This run uses the ASAP7 PDK with modified .lib files. The gates' delay, capacitance and power values were changed, so the results differ from those of the original ASAP7. The other PDK files (.lef, .gds, wire RC) are unchanged.

## src/rtl/vram_pkg.sv

```systemverilog
// Shared types and helpers for the ZBT frame-buffer display reader.
// Pixels are 18-bit YCrCb {Y[17:10], Cr[9:5], Cb[4:0]}; two pixels per 36-bit word.
package vram_pkg;

  localparam int PIX_W  = 18;
  localparam int WORD_W = 36;
  localparam int ADDR_W = 19;

  localparam int LINE_W = 9;
  localparam int WIDX_W = 9;

  localparam int Y_MSB  = 17;
  localparam int Y_LSB  = 10;
  localparam int CR_MSB = 9;
  localparam int CR_LSB = 5;
  localparam int CB_MSB = 4;
  localparam int CB_LSB = 0;

  typedef logic [PIX_W-1:0]  pixel_t;
  typedef logic [WORD_W-1:0] word_t;
  typedef logic [ADDR_W-1:0] addr_t;

  function automatic addr_t pack_addr(input logic [LINE_W-1:0] line,
                                      input logic              field,
                                      input logic [WIDX_W-1:0] word_idx);
    return {line, field, word_idx};
  endfunction

  // Even columns live in the upper half of the word, odd columns in the lower half.
  function automatic pixel_t unpack_pixel(input word_t word, input logic odd);
    pixel_t half;
    half = odd ? word[PIX_W-1:0] : word[WORD_W-1:PIX_W];
    return {half[Y_MSB:Y_LSB], half[CR_MSB:CR_LSB], half[CB_MSB:CB_LSB]};
  endfunction

endpackage

```

## src/rtl/vram_reader_if.sv

```systemverilog
// ZBT read port as seen by the display reader: address/strobe out, read data back.
interface vram_reader_if;
  import vram_pkg::*;

  addr_t vram_addr;
  logic  vram_rd;
  word_t vram_read_data;

  modport master (output vram_addr, output vram_rd, input vram_read_data);
  modport slave  (input vram_addr, input vram_rd, output vram_read_data);

endinterface

```

## src/rtl/vram_addr_gen.sv

```systemverilog
// Fetch-ahead address generator: looks FORECAST columns ahead of the raster and
// issues one ZBT read per pixel pair. VRAM_LINE_DOUBLE_EN forces field 0 (bob deinterlace).
module vram_addr_gen
  import vram_pkg::*;
#(
  parameter int H_TOTAL    = 1344,
  parameter int V_TOTAL    = 806,
  parameter int IMG_W      = 640,
  parameter int IMG_H      = 480,
  parameter int RD_LATENCY = 2
) (
  input  logic        clk,
  input  logic        reset,
  input  logic [10:0] hcount,
  input  logic [9:0]  vcount,
  output addr_t       vram_addr,
  output logic        vram_rd
);

  localparam int FORECAST = RD_LATENCY + 3;

  logic [11:0] f_raw;
  logic [11:0] fetch_col;
  logic [9:0]  fetch_row;
  logic        field;
  logic        issue;

  // Lookahead past the end of the line lands on the start of the next row,
  // which is how column 0 gets prefetched during horizontal blanking.
  always_comb begin
    f_raw     = {1'b0, hcount} + 12'(FORECAST);
    fetch_col = f_raw;
    fetch_row = vcount;
    if (f_raw >= 12'(H_TOTAL)) begin
      fetch_col = f_raw - 12'(H_TOTAL);
      fetch_row = (vcount == 10'(V_TOTAL - 1)) ? 10'd0 : vcount + 10'd1;
    end
    issue = !fetch_col[0] && (fetch_col < 12'(IMG_W)) && (fetch_row < 10'(IMG_H));
  end

`ifdef VRAM_LINE_DOUBLE_EN
  assign field = 1'b0;
`else
  assign field = fetch_row[0];
`endif

  always_ff @(posedge clk) begin
    if (reset) begin
      vram_addr <= '0;
      vram_rd   <= 1'b0;
    end else begin
      vram_rd <= issue;
      if (issue) begin
        vram_addr <= pack_addr(fetch_row[9:1], field, fetch_col[9:1]);
      end
    end
  end

endmodule

```

## src/rtl/vram_reader.sv

```systemverilog
// Display-side ZBT frame-buffer reader: prefetches words ahead of the XGA raster
// and emits one registered YCrCb pixel per clock. Honours VRAM_LINE_DOUBLE_EN via vram_addr_gen.
module vram_reader
  import vram_pkg::*;
#(
  parameter int H_TOTAL    = 1344,
  parameter int V_TOTAL    = 806,
  parameter int IMG_W      = 640,
  parameter int IMG_H      = 480,
  parameter int RD_LATENCY = 2
) (
  input  logic         clk,
  input  logic         reset,
  input  logic [10:0]  hcount,
  input  logic [9:0]   vcount,
  vram_reader_if.master bus,
  output pixel_t       pixel,
  output logic         pixel_valid
);

  logic [RD_LATENCY:0] tag_pipe;
  word_t               word_reg;
  logic                in_image;

  vram_addr_gen #(
    .H_TOTAL   (H_TOTAL),
    .V_TOTAL   (V_TOTAL),
    .IMG_W     (IMG_W),
    .IMG_H     (IMG_H),
    .RD_LATENCY(RD_LATENCY)
  ) u_addr_gen (
    .clk      (clk),
    .reset    (reset),
    .hcount   (hcount),
    .vcount   (vcount),
    .vram_addr(bus.vram_addr),
    .vram_rd  (bus.vram_rd)
  );

  // The tag pipe marks which returning data belongs to our reads, so clearing
  // it on reset drops anything that was already in flight.
  always_ff @(posedge clk) begin
    if (reset) begin
      tag_pipe <= '0;
      word_reg <= '0;
    end else begin
      tag_pipe <= {tag_pipe[RD_LATENCY-1:0], bus.vram_rd};
      if (tag_pipe[RD_LATENCY]) begin
        word_reg <= bus.vram_read_data;
      end
    end
  end

  assign in_image = (hcount < 11'(IMG_W)) && (vcount < 10'(IMG_H));

  always_ff @(posedge clk) begin
    if (reset) begin
      pixel       <= '0;
      pixel_valid <= 1'b0;
    end else begin
      pixel_valid <= in_image;
      pixel       <= in_image ? unpack_pixel(word_reg, hcount[0]) : '0;
    end
  end

endmodule

```

## src/flat_wrapper.sv

```systemverilog
// flat-port wrapper written by rule: the top's interface ports become plain ports
module vram_reader_flat import vram_pkg::*;
#(
  parameter int H_TOTAL    = 1344,
  parameter int V_TOTAL    = 806,
  parameter int IMG_W      = 640,
  parameter int IMG_H      = 480,
  parameter int RD_LATENCY = 2
)
  (clk, reset, hcount, vcount, pixel, pixel_valid, bus_vram_addr, bus_vram_rd, bus_vram_read_data);
  vram_reader_if bus_i ();
  input  logic clk;
  input  logic reset;
  input  logic [10:0] hcount;
  input  logic [9:0] vcount;
  output pixel_t pixel;
  output logic pixel_valid;
  output wire logic [$bits(bus_i.vram_addr)-1:0] bus_vram_addr;
  output wire logic [$bits(bus_i.vram_rd)-1:0] bus_vram_rd;
  input wire logic [$bits(bus_i.vram_read_data)-1:0] bus_vram_read_data;
  assign bus_vram_addr = bus_i.vram_addr;
  assign bus_vram_rd = bus_i.vram_rd;
  assign bus_i.vram_read_data = bus_vram_read_data;
  vram_reader #(.H_TOTAL(H_TOTAL), .V_TOTAL(V_TOTAL), .IMG_W(IMG_W), .IMG_H(IMG_H), .RD_LATENCY(RD_LATENCY)) u_core (.clk(clk), .reset(reset), .hcount(hcount), .vcount(vcount), .bus(bus_i), .pixel(pixel), .pixel_valid(pixel_valid));
endmodule
```

## config.mk

```make
export PLATFORM = asap7
export DESIGN_NAME = vram_reader_flat
export DESIGN_NICKNAME = d
export VERILOG_FILES = /design/src/rtl/vram_pkg.sv /design/src/rtl/vram_reader_if.sv /design/src/rtl/vram_addr_gen.sv /design/src/rtl/vram_reader.sv /design/src/flat_wrapper.sv
export SDC_FILE = /design/constraint.sdc
export NUM_CORES = 1
export LEC_CHECK = 0
export BUFFER_PORTS_ARGS = -buffer_cell BUFx2_ASAP7_75t_R
export CORE_UTILIZATION = 50
export CORNER = TC
export CTS_CLUSTER_SIZE = 20
export DETAILED_ROUTE_END_ITERATION = 16
export PLACE_DENSITY = 0.78
export SLEW_MARGIN = 20
export SYNTH_ARGS = -nofsm -noshare
export SYNTH_HDL_FRONTEND = slang
export SYNTH_SLANG_ARGS = --single-unit
export TC_NLDM_LIB_FILES = /design/modified/asap7sc7p5t_AO_RVT_TT_nldm_211120.lib /design/modified/asap7sc7p5t_INVBUF_RVT_TT_nldm_220122.lib /design/modified/asap7sc7p5t_OA_RVT_TT_nldm_211120.lib /design/modified/asap7sc7p5t_SIMPLE_RVT_TT_nldm_211120.lib /design/modified/asap7sc7p5t_SEQ_RVT_TT_nldm_220123.lib
```

## constraint.sdc

```tcl
# times in ps, capacitances in fF
create_clock -name clk -period 410 [get_ports clk]
set_clock_uncertainty 15 [all_clocks]
set_input_delay 102.5 -clock clk [delete_from_list [all_inputs] [get_ports clk]]
set_output_delay 102.5 -clock clk [all_outputs]
set_load 0.5 [all_outputs]
```

## asap7_excerpts/config.mk

```make
# Excerpt of asap7/config.mk
# The design's config.mk overrides what is set with ?=.
export DONT_USE_CELLS          = *x1p*_ASAP7* *xp*_ASAP7*
export DONT_USE_CELLS          += SDF* ICG*
export MIN_ROUTING_LAYER       ?= M2
export MIN_CLK_ROUTING_LAYER   ?= M4
export MAX_ROUTING_LAYER       ?= M7
```

## asap7_excerpts/tech.lef

```lef
# Excerpt of asap7/lef/asap7_tech_1x_201209.lef
LAYER M2
  TYPE ROUTING ;
  DIRECTION HORIZONTAL ;
  WIDTH 0.018 ;
  PITCH 0.045 0.036 ;
END M2
LAYER M3
  TYPE ROUTING ;
  DIRECTION VERTICAL ;
  PITCH 0.036 ;
  WIDTH 0.018 ;
END M3
LAYER M4
  TYPE ROUTING ;
  DIRECTION HORIZONTAL ;
  PITCH 0.048 ;
  WIDTH 0.024 ;
END M4
LAYER M5
  TYPE ROUTING ;
  DIRECTION VERTICAL ;
  PITCH 0.048 ;
  WIDTH 0.024 ;
END M5
LAYER M6
  TYPE ROUTING ;
  DIRECTION HORIZONTAL ;
  PITCH 0.064 ;
  WIDTH 0.032 ;
END M6
LAYER M7
  TYPE ROUTING ;
  DIRECTION VERTICAL ;
  PITCH 0.064 ;
  WIDTH 0.032 ;
  TYPE ROUTING ;
  DIRECTION VERTICAL ;
END M7
# Excerpt of asap7/lef/asap7sc7p5t_28_R_1x_220121a.lef
SITE asap7sc7p5t
  CLASS CORE ;
  SIZE 0.054 BY 0.270 ;
END asap7sc7p5t
```

## asap7_excerpts/setRC.tcl

```tcl
# Excerpt of asap7/setRC.tcl
# Resistance in kohm and capacitance in fF, per um of wire. Final timing uses extracted values instead.
set_layer_rc -layer M2 -resistance 4.62311E-02 -capacitance 1.84542E-01
set_layer_rc -layer M3 -resistance 3.63251E-02 -capacitance 1.53955E-01
set_layer_rc -layer M4 -resistance 2.03083E-02 -capacitance 1.89434E-01
set_layer_rc -layer M5 -resistance 1.93005E-02 -capacitance 1.71593E-01
set_layer_rc -layer M6 -resistance 1.18619E-02 -capacitance 1.76146E-01
set_layer_rc -layer M7 -resistance 1.25311E-02 -capacitance 1.47030E-01
set_wire_rc -signal -resistance 3.23151E-02 -capacitance 1.73323E-01
set_wire_rc -clock -resistance 5.13971E-02 -capacitance 1.44549E-01
```

## asap7_excerpts/modified/cells.lib

```liberty
/* modified .lib: these are not the original PDK's values */
/* An excerpt, not the whole library; the values are the modified ones that the flow read. Cells:
   for some kinds of gate, the type with the most total area after synthesis (run 1). Some cells of
   the worst setup path after synthesis (run 1) are included. Some of that path's arcs have their
   delay table, with only the index points near the path's slews and loads. Of an arc's conditions,
   only those that set its delay on the path are kept. Further tables are examples, with their first
   few index points only. Units and nominal conditions, the same in each file, are given once.
   Everything else is left out. */
/* /design/modified/asap7sc7p5t_AO_RVT_TT_nldm_211120.lib (modified) */
library (asap7sc7p5t_AO_RVT_TT_nldm_211120) {
  delay_model : table_lookup;
  capacitive_load_unit (1,ff);
  leakage_power_unit : "1pW";
  time_unit : "1ps";
  voltage_unit : "1V";
  nom_voltage : 0.7;
  lu_table_template (delay_template_7x7_x1) {
    variable_1 : input_net_transition;
    variable_2 : total_output_net_capacitance;
  }
  cell (AO21x2_ASAP7_75t_R) {
    area : 0.10206;
    pin (Y) {
      direction : output;
      function : "(A1 * A2) + (B)";
      timing () {
        related_pin : "B";
        timing_sense : positive_unate;
        timing_type : combinational;
        when : "(!A1 * A2)";
        cell_fall (delay_template_7x7_x1) {
          index_1 ("20, 40, 80");
          index_2 ("1.44, 2.88, 5.76");
          values ( \
            "29.7732, 33.3502, 39.2202", \
            "34.8048, 38.3381, 44.1659", \
            "42.178, 45.9155, 51.9943" \
          );
        }
      }
    }
    pin (A1) {
      direction : input;
      capacitance : 0.495142;
    }
    pin (A2) {
      direction : input;
      capacitance : 0.508902;
    }
    pin (B) {
      direction : input;
      capacitance : 0.509477;
    }
  }
  cell (AOI211x1_ASAP7_75t_R) {
    area : 0.17496;
    leakage_power () {
      value : 76.3886;
    }
    pin (Y) {
      direction : output;
      function : "(!A1 * !B * !C) + (!A2 * !B * !C)";
    }
    pin (A1) {
      direction : input;
      capacitance : 0.731003;
    }
    pin (A2) {
      direction : input;
      capacitance : 0.805502;
    }
    pin (B) {
      direction : input;
      capacitance : 0.783798;
    }
    pin (C) {
      direction : input;
      capacitance : 0.858129;
    }
  }
}
/* /design/modified/asap7sc7p5t_INVBUF_RVT_TT_nldm_220122.lib (modified) */
library (asap7sc7p5t_INVBUF_RVT_TT_nldm_211120) {
  lu_table_template (delay_template_7x7_x1) {
    variable_1 : input_net_transition;
    variable_2 : total_output_net_capacitance;
  }
  power_lut_template (power_template_7x7_x1) {
    variable_1 : input_transition_time;
    variable_2 : total_output_net_capacitance;
  }
  cell (BUFx2_ASAP7_75t_R) {
    area : 0.0729;
    leakage_power () {
      value : 125.512;
    }
    pin (Y) {
      direction : output;
      function : "A";
      internal_power () {
        related_pin : "A";
        rise_power (power_template_7x7_x1) {
          index_1 ("5, 10, 20");
          index_2 ("1.44, 2.88");
          values ( \
            "0.175531, 0.183925", \
            "0.171849, 0.179547", \
            "0.164187, 0.1691" \
          );
        }
      }
    }
    pin (A) {
      direction : input;
      capacitance : 0.560993;
    }
  }
  cell (BUFx6f_ASAP7_75t_R) {
    area : 0.1458;
    pin (Y) {
      direction : output;
      function : "A";
      timing () {
        related_pin : "A";
        timing_sense : positive_unate;
        timing_type : combinational;
        cell_fall (delay_template_7x7_x1) {
          index_1 ("10, 20");
          index_2 ("2.88, 5.76, 11.52");
          values ( \
            "22.1073, 24.9202, 29.6295", \
            "26.5755, 29.3486, 34.0584" \
          );
        }
      }
    }
    pin (A) {
      direction : input;
      capacitance : 1.26301;
    }
  }
  cell (INVx1_ASAP7_75t_R) {
    area : 0.04374;
    leakage_power () {
      value : 67.5296;
    }
    pin (Y) {
      direction : output;
      function : "!A";
      timing () {
        related_pin : "A";
        timing_sense : negative_unate;
        timing_type : combinational;
        cell_rise (delay_template_7x7_x1) {
          index_1 ("5, 10");
          index_2 ("0.72, 1.44, 2.88");
          values ( \
            "7.18344, 10.2349, 16.1985", \
            "9.04733, 12.0805, 18.0054" \
          );
        }
      }
    }
    pin (A) {
      direction : input;
      capacitance : 0.52074;
    }
  }
}
/* /design/modified/asap7sc7p5t_OA_RVT_TT_nldm_211120.lib (modified) */
library (asap7sc7p5t_OA_RVT_TT_nldm_211120) {
  lu_table_template (delay_template_7x7_x1) {
    variable_1 : input_net_transition;
    variable_2 : total_output_net_capacitance;
  }
  power_lut_template (power_template_7x7_x1) {
    variable_1 : input_transition_time;
    variable_2 : total_output_net_capacitance;
  }
  cell (OA211x2_ASAP7_75t_R) {
    area : 0.11664;
    leakage_power () {
      value : 174.291;
    }
    pin (Y) {
      direction : output;
      function : "(A1 * B * C) + (A2 * B * C)";
      internal_power () {
        related_pin : "C";
        when : "(!A1 * A2 * B)";
        rise_power (power_template_7x7_x1) {
          index_1 ("5, 10, 20");
          index_2 ("1.44, 2.88");
          values ( \
            "0.20617, 0.212942", \
            "0.20401, 0.210935", \
            "0.202472, 0.208866" \
          );
        }
      }
    }
    pin (A1) {
      direction : input;
      capacitance : 0.400235;
    }
    pin (A2) {
      direction : input;
      capacitance : 0.423865;
    }
    pin (B) {
      direction : input;
      capacitance : 0.322926;
    }
    pin (C) {
      direction : input;
      capacitance : 0.331652;
    }
  }
  cell (OA21x2_ASAP7_75t_R) {
    area : 0.10206;
    pin (Y) {
      direction : output;
      function : "(A1 * B) + (A2 * B)";
      timing () {
        related_pin : "A2";
        timing_sense : positive_unate;
        timing_type : combinational;
        cell_fall (delay_template_7x7_x1) {
          index_1 ("5, 10");
          index_2 ("1.44, 2.88");
          values ( \
            "21.1371, 24.2106", \
            "22.3504, 25.4338" \
          );
        }
      }
    }
    pin (A1) {
      direction : input;
      capacitance : 0.454841;
    }
    pin (A2) {
      direction : input;
      capacitance : 0.479611;
    }
    pin (B) {
      direction : input;
      capacitance : 0.469576;
    }
  }
}
/* /design/modified/asap7sc7p5t_SIMPLE_RVT_TT_nldm_211120.lib (modified) */
library (asap7sc7p5t_SIMPLE_RVT_TT_nldm_211120) {
  lu_table_template (delay_template_7x7_x1) {
    variable_1 : input_net_transition;
    variable_2 : total_output_net_capacitance;
  }
  cell (AND2x2_ASAP7_75t_R) {
    area : 0.08748;
    leakage_power () {
      value : 208.203;
    }
    pin (Y) {
      direction : output;
      function : "(A * B)";
      timing () {
        related_pin : "B";
        timing_sense : positive_unate;
        timing_type : combinational;
        cell_fall (delay_template_7x7_x1) {
          index_1 ("40, 80, 160");
          index_2 ("1.44, 2.88");
          values ( \
            "32.3742, 35.7329", \
            "41.9282, 45.5063", \
            "55.3398, 59.3402" \
          );
        }
      }
    }
    pin (A) {
      direction : input;
      capacitance : 0.468826;
    }
    pin (B) {
      direction : input;
      capacitance : 0.510532;
    }
  }
  cell (NAND2x1_ASAP7_75t_R) {
    area : 0.08748;
    leakage_power () {
      value : 93.9726;
    }
    pin (Y) {
      direction : output;
      function : "(!A) + (!B)";
      timing () {
        related_pin : "A";
        timing_sense : negative_unate;
        timing_type : combinational;
        cell_rise (delay_template_7x7_x1) {
          index_1 ("5, 10, 20");
          index_2 ("0.72, 1.44, 2.88");
          values ( \
            "11.5186, 14.8088, 21.2263", \
            "13.4227, 16.8209, 23.217", \
            "17.4833, 20.8175, 27.2928" \
          );
        }
      }
    }
    pin (A) {
      direction : input;
      capacitance : 0.792146;
    }
    pin (B) {
      direction : input;
      capacitance : 0.792265;
    }
  }
  cell (NOR2x1_ASAP7_75t_R) {
    area : 0.08748;
    leakage_power () {
      value : 58.2646;
    }
    pin (Y) {
      direction : output;
      function : "(!A * !B)";
      timing () {
        related_pin : "A";
        timing_sense : negative_unate;
        timing_type : combinational;
        cell_rise (delay_template_7x7_x1) {
          index_1 ("5, 10, 20");
          index_2 ("0.72, 1.44, 2.88");
          values ( \
            "10.4457, 13.6034, 19.8241", \
            "12.138, 15.3206, 21.5736", \
            "14.8248, 18.3663, 24.6529" \
          );
        }
      }
    }
    pin (A) {
      direction : input;
      capacitance : 0.811102;
    }
    pin (B) {
      direction : input;
      capacitance : 0.823916;
    }
  }
  cell (OR2x2_ASAP7_75t_R) {
    area : 0.08748;
    leakage_power () {
      value : 136.669;
    }
    pin (Y) {
      direction : output;
      function : "(A) + (B)";
    }
    pin (A) {
      direction : input;
      capacitance : 0.511784;
    }
    pin (B) {
      direction : input;
      capacitance : 0.525972;
    }
  }
  cell (OR5x1_ASAP7_75t_R) {
    area : 0.11664;
    pin (Y) {
      direction : output;
      function : "(A) + (B) + (C) + (D) + (E)";
      timing () {
        related_pin : "E";
        timing_sense : positive_unate;
        timing_type : combinational;
        cell_fall (delay_template_7x7_x1) {
          index_1 ("5, 10, 20");
          index_2 ("0.72, 1.44, 2.88, 5.76");
          values ( \
            "62.2366, 68.4805, 78.4048, 94.6604", \
            "63.7462, 69.9399, 79.9216, 96.1714", \
            "66.3283, 72.529, 82.5025, 98.7497" \
          );
        }
      }
    }
    pin (A) {
      direction : input;
      capacitance : 0.521828;
    }
    pin (B) {
      direction : input;
      capacitance : 0.474364;
    }
    pin (C) {
      direction : input;
      capacitance : 0.472686;
    }
    pin (D) {
      direction : input;
      capacitance : 0.473322;
    }
    pin (E) {
      direction : input;
      capacitance : 0.511003;
    }
  }
  cell (XNOR2x2_ASAP7_75t_R) {
    area : 0.16038;
    leakage_power () {
      value : 160.845;
    }
    pin (Y) {
      direction : output;
      function : "(A * B) + (!A * !B)";
      timing () {
        related_pin : "A";
        timing_sense : positive_unate;
        timing_type : combinational;
        when : "B";
        cell_rise (delay_template_7x7_x1) {
          index_1 ("5, 10");
          index_2 ("1.44, 2.88, 5.76");
          values ( \
            "25.9192, 30.2934, 37.8053", \
            "27.2858, 31.6594, 39.1729" \
          );
        }
      }
    }
    pin (A) {
      direction : input;
      capacitance : 1.02129;
    }
    pin (B) {
      direction : input;
      capacitance : 0.987365;
    }
  }
}
/* /design/modified/asap7sc7p5t_SEQ_RVT_TT_nldm_220123.lib (modified) */
library (asap7sc7p5t_SEQ_RVT_TT_nldm_220123) {
  lu_table_template (delay_template_7x7) {
    variable_1 : input_net_transition;
    variable_2 : total_output_net_capacitance;
  }
  power_lut_template (passive_power_template_7x1) {
    variable_1 : input_transition_time;
  }
  cell (DFFHQNx1_ASAP7_75t_R) {
    area : 0.2916;
    leakage_power () {
      value : 149.329;
    }
    pin (QN) {
      direction : output;
      function : "IQN";
      timing () {
        related_pin : "CLK";
        timing_sense : non_unate;
        timing_type : rising_edge;
        cell_rise (delay_template_7x7) {
          index_1 ("5, 10");
          index_2 ("0.72, 1.44");
          values ( \
            "46.8856, 51.7585", \
            "48.6113, 53.4897" \
          );
        }
      }
    }
    pin (CLK) {
      direction : input;
      capacitance : 0.517462;
      internal_power () {
        when : "(!D * !QN)";
        fall_power (passive_power_template_7x1) {
          index_1 ("5, 10, 20");
          values ( \
            "0.407424, 0.404988, 0.400799" \
          );
        }
      }
    }
    pin (D) {
      direction : input;
      capacitance : 0.609116;
    }
    ff (IQN,IQNN) {
      clocked_on : "CLK";
      next_state : "!D";
    }
  }
}
```

(results with the modified .lib)
# == Cells and area after synthesis (run 1), for the excerpt's cell types ==
# synth_cell_usage
cell,n,area_um2
DFFHQNx1,78,22.745
OA211x2,72,8.398
BUFx2,83,6.051
NAND2x1,64,5.599
INVx1,67,2.931
AOI211x1,12,2.100
XNOR2x2,11,1.764
AND2x2,12,1.050
NOR2x1,11,0.962
OA21x2,8,0.816
AO21x2,6,0.612
OR2x2,7,0.612
BUFx6f,1,0.146
OR5x1,1,0.117
types not in the excerpt (18),48,5.803
total,481,59.705

# == Cell delays on the worst setup path before layout (run 1) ==
# No wires, ideal clock.
# synth_path_start
path_kind,input to register
input_arrival_ps,102.5
# synth_path_arcs
cell,pins,edges,in_slew_ps,fanout,output_load_fF,cell_delay_ps,out_arrival_ps
OR4x1,D to Y,fall to fall,0.0,1,0.51,47.2,149.7
OR5x1,E to Y,fall to fall,17.2,5,2.71,80.6,230.3
AND2x2,B to Y,fall to fall,41.6,1,0.48,30.5,260.9
OA21x2,A2 to Y,fall to fall,8.3,2,1.66,22.4,283.3
OR3x2,A to Y,fall to fall,10.9,6,4.11,56.2,339.4
AO21x2,B to Y,fall to fall,32.5,4,3.40,37.5,376.9
BUFx6f,A to Y,fall to fall,19.3,10,6.47,29.6,406.6
AOI211x1,A2 to Y,fall to rise,15.2,1,0.61,15.1,421.7
# synth_path_end
arrival_ps,421.7
required_ps,375.4
slack_ps,-46.3

(results with the modified .lib)
==> results of run 1 <==
==> cell type report <==
type	instances	area [µm²]
clock buffer	12	1.91
clock inverter	3	0.510
fill	650	46.7
inverter	67	2.93
multi-input combinational	252	27.8
sequential	78	22.8
tap	80	2.33
timing repair buffer	153	12.2
==> cell usage in the layout, fill, tap and decap left out, types with 2 or more instances in the layout <==
master and n:
BUFx24 2, BUFx3 52, OR4x1 4, OA211x2 72, NOR2x1 11, AO211x2 4
BUFx2 97, NAND2x1 64, AO21x2 6, AOI211x1 12, OR2x2 7, XNOR2x2 11
DFFHQNx1 77, BUFx6f 4, AO21x1 7, AND2x2 12, AND4x2 2, OA21x2 8
AND3x1 8, AOI21x1 3, NAND3x1 3, INVx1 67, OAI21x1 2, BUFx4 9
OR3x1 3, AND4x1 3
==> power by group <==
part           total (mW)  internal, mW  switching (mW)
combinational      0.0709        0.0399          0.0309
clock               0.181        0.0973          0.0833
sequential          0.167         0.164         0.00301
==> logic make-up (layout without fill, tap and decap cells) <==
family                 count (synthesis)  after routing
buffers and inverters                151            235
AO/OA/AOI/OAI                        118            118
XOR/XNOR                              12             12
AND/OR/NAND/NOR                      122            122
flip-flops                            78             78
==> worst max-delay path, delay by kind of cell <==
kind	cells	cell delay, ps
buffers and inverters	1	22
AND/OR/NAND/NOR	4	196
AO/OA/AOI/OAI	3	106
==> metal layers <==
metal | GRT usage | vias up
M1 | - | 1706
M2 | 0.166 | 2106
M3 | 0.165 | 201
M4 | 0.0305 | 55
M5 | 0.0296 | 0
M6 | 0 | 0
M7 | 0 | -
==> worst min path at each step <==
stage | endpoint | cells after the start
6_report | u_core.tag_pipe[1]$_SDFF_PP0_ | 1
5_1_grt | u_core.word_reg[12]$_SDFFE_PP0P_ | 2
4_1_cts | u_core.tag_pipe[1]$_SDFF_PP0_ | 1
3_5_place_dp | u_core.tag_pipe[2]$_SDFF_PP0_ | 1
3_3_place_gp | u_core.tag_pipe[2]$_SDFF_PP0_ | 1
2_1_floorplan | u_core.tag_pipe[1]$_SDFF_PP0_ | 1
==> per-stage QoR <==
step | power [mW] | setup TNS [ps] | hold slack, ps | area, µm²
detailed placement | 0.246 | -733 | 30.9 | 68.1
floorplan | 0.216 | -450 | 34.1 | 59.8
CTS | 0.422 | 0 | 29.6 | 70.5
global route | 0.434 | 0 | 24.9 | 70.5
finish | 0.419 | 0 | 29.6 | 70.5
global placement | 0.245 | -671 | 30.6 | 68.1
==> out/results.txt, run 1 <==
status -> complete, no violations
r2r endpoint -> u_core.word_reg[13]$_SDFFE_PP0P_
Yosys cell types -> 32
power density over cell area -> 5940 nW/µm²
Tcrit/Tclk final -> 0.895
Max Cap Viol -> 0
vias in the first global route -> 3,944
post-route DRC violation count -> 0
M2 wire length -> 396 µm
crit path DAT -> 429 ps
unrepaired setup endpoints after global routing -> no
CTS Sinks -> 78
crit path max-delay cell type -> OR5x1
Most common cell on crit path -> AO21x2
Initial Utilization -> 0.509
Layout area overhead -> 18.1%
wire length per cell -> 1.66 µm
core area -> 117 µm²
root buffer cell -> BUFx4
CP required -> 471 ps
M3 routed WL -> 525 µm
CTS tree -> done
Congestion Overflow GR -> 0
top cells by area, synth -> DFFHQNx1 (38%), OA211x2 (14%), BUFx2 (10%), NAND2x1 (9.4%), INVx1 (4.9%)
cell count after synthesis -> 481
CTS resizes -> 0
worst-path maximum fanout -> 13
DR vias -> 4,068
WS Path Type -> input pin to flop
crit path capture type -> flop
VDD IR max -> 4270 µV
die area -> 167 µm²
Mean Syn Cell Area -> 0.124 µm²
Final setup viols -> 0
diode count -> 0
setup ws final -> 43.0 ps
DR top layer -> M5
measured slew at the worst slew-check pin -> 159 ps
synthesized-area fraction occupied by adder cells -> 0
worst hold path class -> flop to flop
fin crit period -> 367 ps
vias per cell -> 6.31
clock-pin slew on the worst setup and hold paths -> 30 ps
leakage power -> 59.6 nW
Slew Limit Fails -> 0
Crit path largest cell delay -> 64 ps
crit path cell chain -> BUFx2 > OR4x1 > OR5x1 > AND2x2 > OA21x2 > OR3x2 > AO21x2 > AO21x2
relative slew slack -> 0.504
Post-synth top cells -> BUFx2 (83), DFFHQNx1 (78), OA211x2 (72)
post-DP HPWL -> 854 µm
GP Congestion -> 0.546
reg2reg start -> u_core.tag_pipe[2]$_SDFF_PP0_
crit start category -> input pin
Total Wirelength -> 1.07 mm
reg2reg path depth -> 3
DR WL M4 -> 104 µm
Rows -> 40
Die H -> 12.9 µm
register-to-register setup slack -> 147 ps
Synth area leader -> DFFHQNx1
flops & latches, synth -> 78
Worst Setup EP -> u_core.u_addr_gen.vram_addr[2]$_SDFFE_PP0P_
gr usage total -> 0.0799
Post-Synthesis Cell Area -> 59.7 µm²
wire length of the first global-routing pass -> 1.72 mm
first-pass iteration count of the detailed router -> 3
placed cells -> 630
most common cell in the netlist -> BUFx2
dpl ws -> -39.2 ps
largest net degree at the start of global routing -> 38
Largest register FFs -> 36
CTS Buffer Depth -> 2
fin util -> 0.601
layout cell share with drive strength beyond 1 -> 0.524
cts bufs inserted -> 9
die extent in x -> 12.9 µm
XOR/XNOR share of the synthesized area -> 0.0322
number of DRC violations after detailed-routing iteration 0 -> 79
crit path from -> vcount[7]
Fmax achieved -> 2720 MHz
Yosys top cell area share -> 0.381
Synth Warn # -> 1
postcts setup bufs -> 0
HP Start -> u_core.tag_pipe[0]$_SDFF_PP0_
Layout Cells excl Fill -> 645
async set-or-reset flop fraction in the synthesized netlist -> 0
nets -> 620
compound-cell area share of the yosys netlist -> 0.246
largest family of logic cells by synthesized area -> compound AO/OA/AOI/OAI gates
final hold vios -> 0
Clock Latency Late Sink -> 81 ps
H-tree levels -> 3
Post-CTS Hold Fix Bufs -> 0
Mapped Nets -> 540
num ports -> 98
Seq/Total Area, Yosys -> 0.381
post-route ant nets -> 0
Synth Flop Type -> DFFHQNx1
post-synthesis simple-gate area fraction -> 0.188
input/output buffers -> 97
Note: power is estimated with default switching activity, not from simulation.
==> run 2, diff against run 1 <==
- CORE_ASPECT_RATIO: unset -> 0.7
(results with the modified .lib)
==> out/results.txt, run 2 (synthesis results as in run 1) <==
status -> complete, no violations
layout cell share with drive strength beyond 1 -> 0.519
Tot Pwr -> 0.420 mW
M3 routed WL -> 476 µm
DR vias -> 4,206
H-tree levels -> 3
crit start category -> input pin
Slew Limit Fails -> 0
cts bufs inserted -> 9
clock-pin slew on the worst setup and hold paths -> 32 ps
Clock Latency Late Sink -> 83 ps
post-route ant nets -> 0
relative slew slack -> 0.501
fin area -> 69.6 µm²
DR WL M4 -> 119 µm
CTS Sinks -> 78
core area -> 116 µm²
Max Cap Viol -> 0
num ports -> 98
CTS tree -> done
power density over cell area -> 6030 nW/µm²
wire length per cell -> 1.76 µm
Initial Utilization -> 0.515
VDD IR max -> 2950 µV
final hold vios -> 0
worst hold path class -> flop to flop
Placed Area -> 67.2 µm²
Layout area overhead -> 16.6%
postcts setup bufs -> 0
Tcrit/Tclk final -> 0.929
post-DP HPWL -> 847 µm
fin crit period -> 381 ps
die extent in x -> 15.1 µm
input/output buffers -> 97
crit path DAT -> 443 ps
GP Congestion -> 0.563
reg2reg start -> u_core.tag_pipe[2]$_SDFF_PP0_
Largest register FFs -> 36
Layout Cells excl Fill -> 625
Fmax achieved -> 2630 MHz
M2 wire length -> 445 µm
leakage power -> 58.8 nW
worst-path maximum fanout -> 5
vias per cell -> 6.73
CTS resizes -> 0
WS Path Type -> input pin to flop
unrepaired setup endpoints after global routing -> no
CP required -> 473 ps
r2r endpoint -> u_core.word_reg[31]$_SDFFE_PP0P_
worst hold path depth -> 1
Congestion Overflow GR -> 0
register-to-register setup slack -> 134 ps
commonest cells after routing, fill and taps aside -> BUFx2 (97), DFFHQNx1 (77), OA211x2 (72), INVx1 (67), NAND2x1 (64)
commonest non-fill, non-tap cell in the layout -> BUFx2
WHS Endpoint -> u_core.tag_pipe[2]$_SDFF_PP0_
largest net degree at the start of global routing -> 45
gr usage total -> 0.0808
root buffer cell -> BUFx4
measured slew at the worst slew-check pin -> 160 ps
reg2reg path depth -> 3
Seq. cell area -> 22.8 µm²
crit path capture type -> flop
Final setup viols -> 0
number of DRC violations after detailed-routing iteration 0 -> 86
multi-input logic area -> 27.8 µm²
die area -> 168 µm²
Rows -> 33
nets -> 614
crit path from -> vcount[6]
Post-CTS Hold Fix Bufs -> 0
placed cells -> 610
HP Start -> u_core.tag_pipe[1]$_SDFF_PP0_
Die H -> 11.1 µm
CTS Buffer Depth -> 2
post-route DRC violation count -> 0
wire length of the first global-routing pass -> 1.75 mm
Total Wirelength -> 1.10 mm
vias in the first global route -> 3,959
Filler Cell Count -> 613
first-pass iteration count of the detailed router -> 4
diode count -> 0
run 2: cell types whose count changed in the layout (fill, tap and decap cells not counted):
cell,change
BUFx3,-7
BUFx6f,+1
CKINVDCx5p33,+1
CKINVDCx6p67,-1
INVx3,-1
INVx4,+1
run 2: final cells by class:
cell class,instances,area share
timing repair buffer,147,0.169
inverter,67,0.0421
tap,66,0.0276
clock inverter,3,0.00712
clock buffer,12,0.0274
multi-input combinational,252,0.400
sequential,78,0.327
run 2: metrics by stage:
stage | util | hold WS (ps) | setup TNS (ps) | setup WS (ps)
2_1_floorplan | - | 34.1 | -450 | -34.1
3_3_place_gp | 0.580 | 29.5 | -809 | -48.4
3_5_place_dp | 0.580 | 30.3 | -906 | -53.2
4_1_cts | 0.600 | 28.5 | 0 | 32.9
5_1_grt | 0.600 | 24.8 | 0 | 27.2
6_report | 0.600 | 27.7 | 0 | 29.1
run 2: layer usage:
metal | global-route usage | up-vias | part of all wire
M7 | 0 | - | 0
M6 | 0 | 0 | 0
M5 | 0.0307 | 0 | 0.051
M4 | 0.0331 | 69 | 0.11
M3 | 0.146 | 263 | 0.43
M2 | 0.187 | 2180 | 0.41
M1 | - | 1694 | -
run 2: worst max-delay path: stages:
cell and delay, ps:
BUFx2 21, OR4x1 51, OR5x1 74, AND2x2 33, OA21x2 23, OR3x2 50, BUFx3 33, AO211x2 24
OA211x2 30
run 2: power breakdown:
| part | internal [mW] | total (mW) | switching (mW) |
|---|---|---|---|
| clock | 0.0971 | 0.182 | 0.0847 |
| sequential | 0.164 | 0.167 | 0.00301 |
| combinational | 0.0394 | 0.0704 | 0.0309 |
run 2: how the worst max path moves through the flow:
stage                                                              end  slack (ps)  depth (start not counted)
final                     u_core.u_addr_gen.vram_addr[10]$_SDFFE_PP0P_          29                          9
after global routing      u_core.u_addr_gen.vram_addr[10]$_SDFFE_PP0P_          27                          9
after CTS                 u_core.u_addr_gen.vram_addr[15]$_SDFFE_PP0P_          33                          9
after detailed placement  u_core.u_addr_gen.vram_addr[15]$_SDFFE_PP0P_         -53                          9
after global placement    u_core.u_addr_gen.vram_addr[15]$_SDFFE_PP0P_         -48                          9
after floorplan            u_core.u_addr_gen.vram_addr[0]$_SDFFE_PP0P_         -34                          8
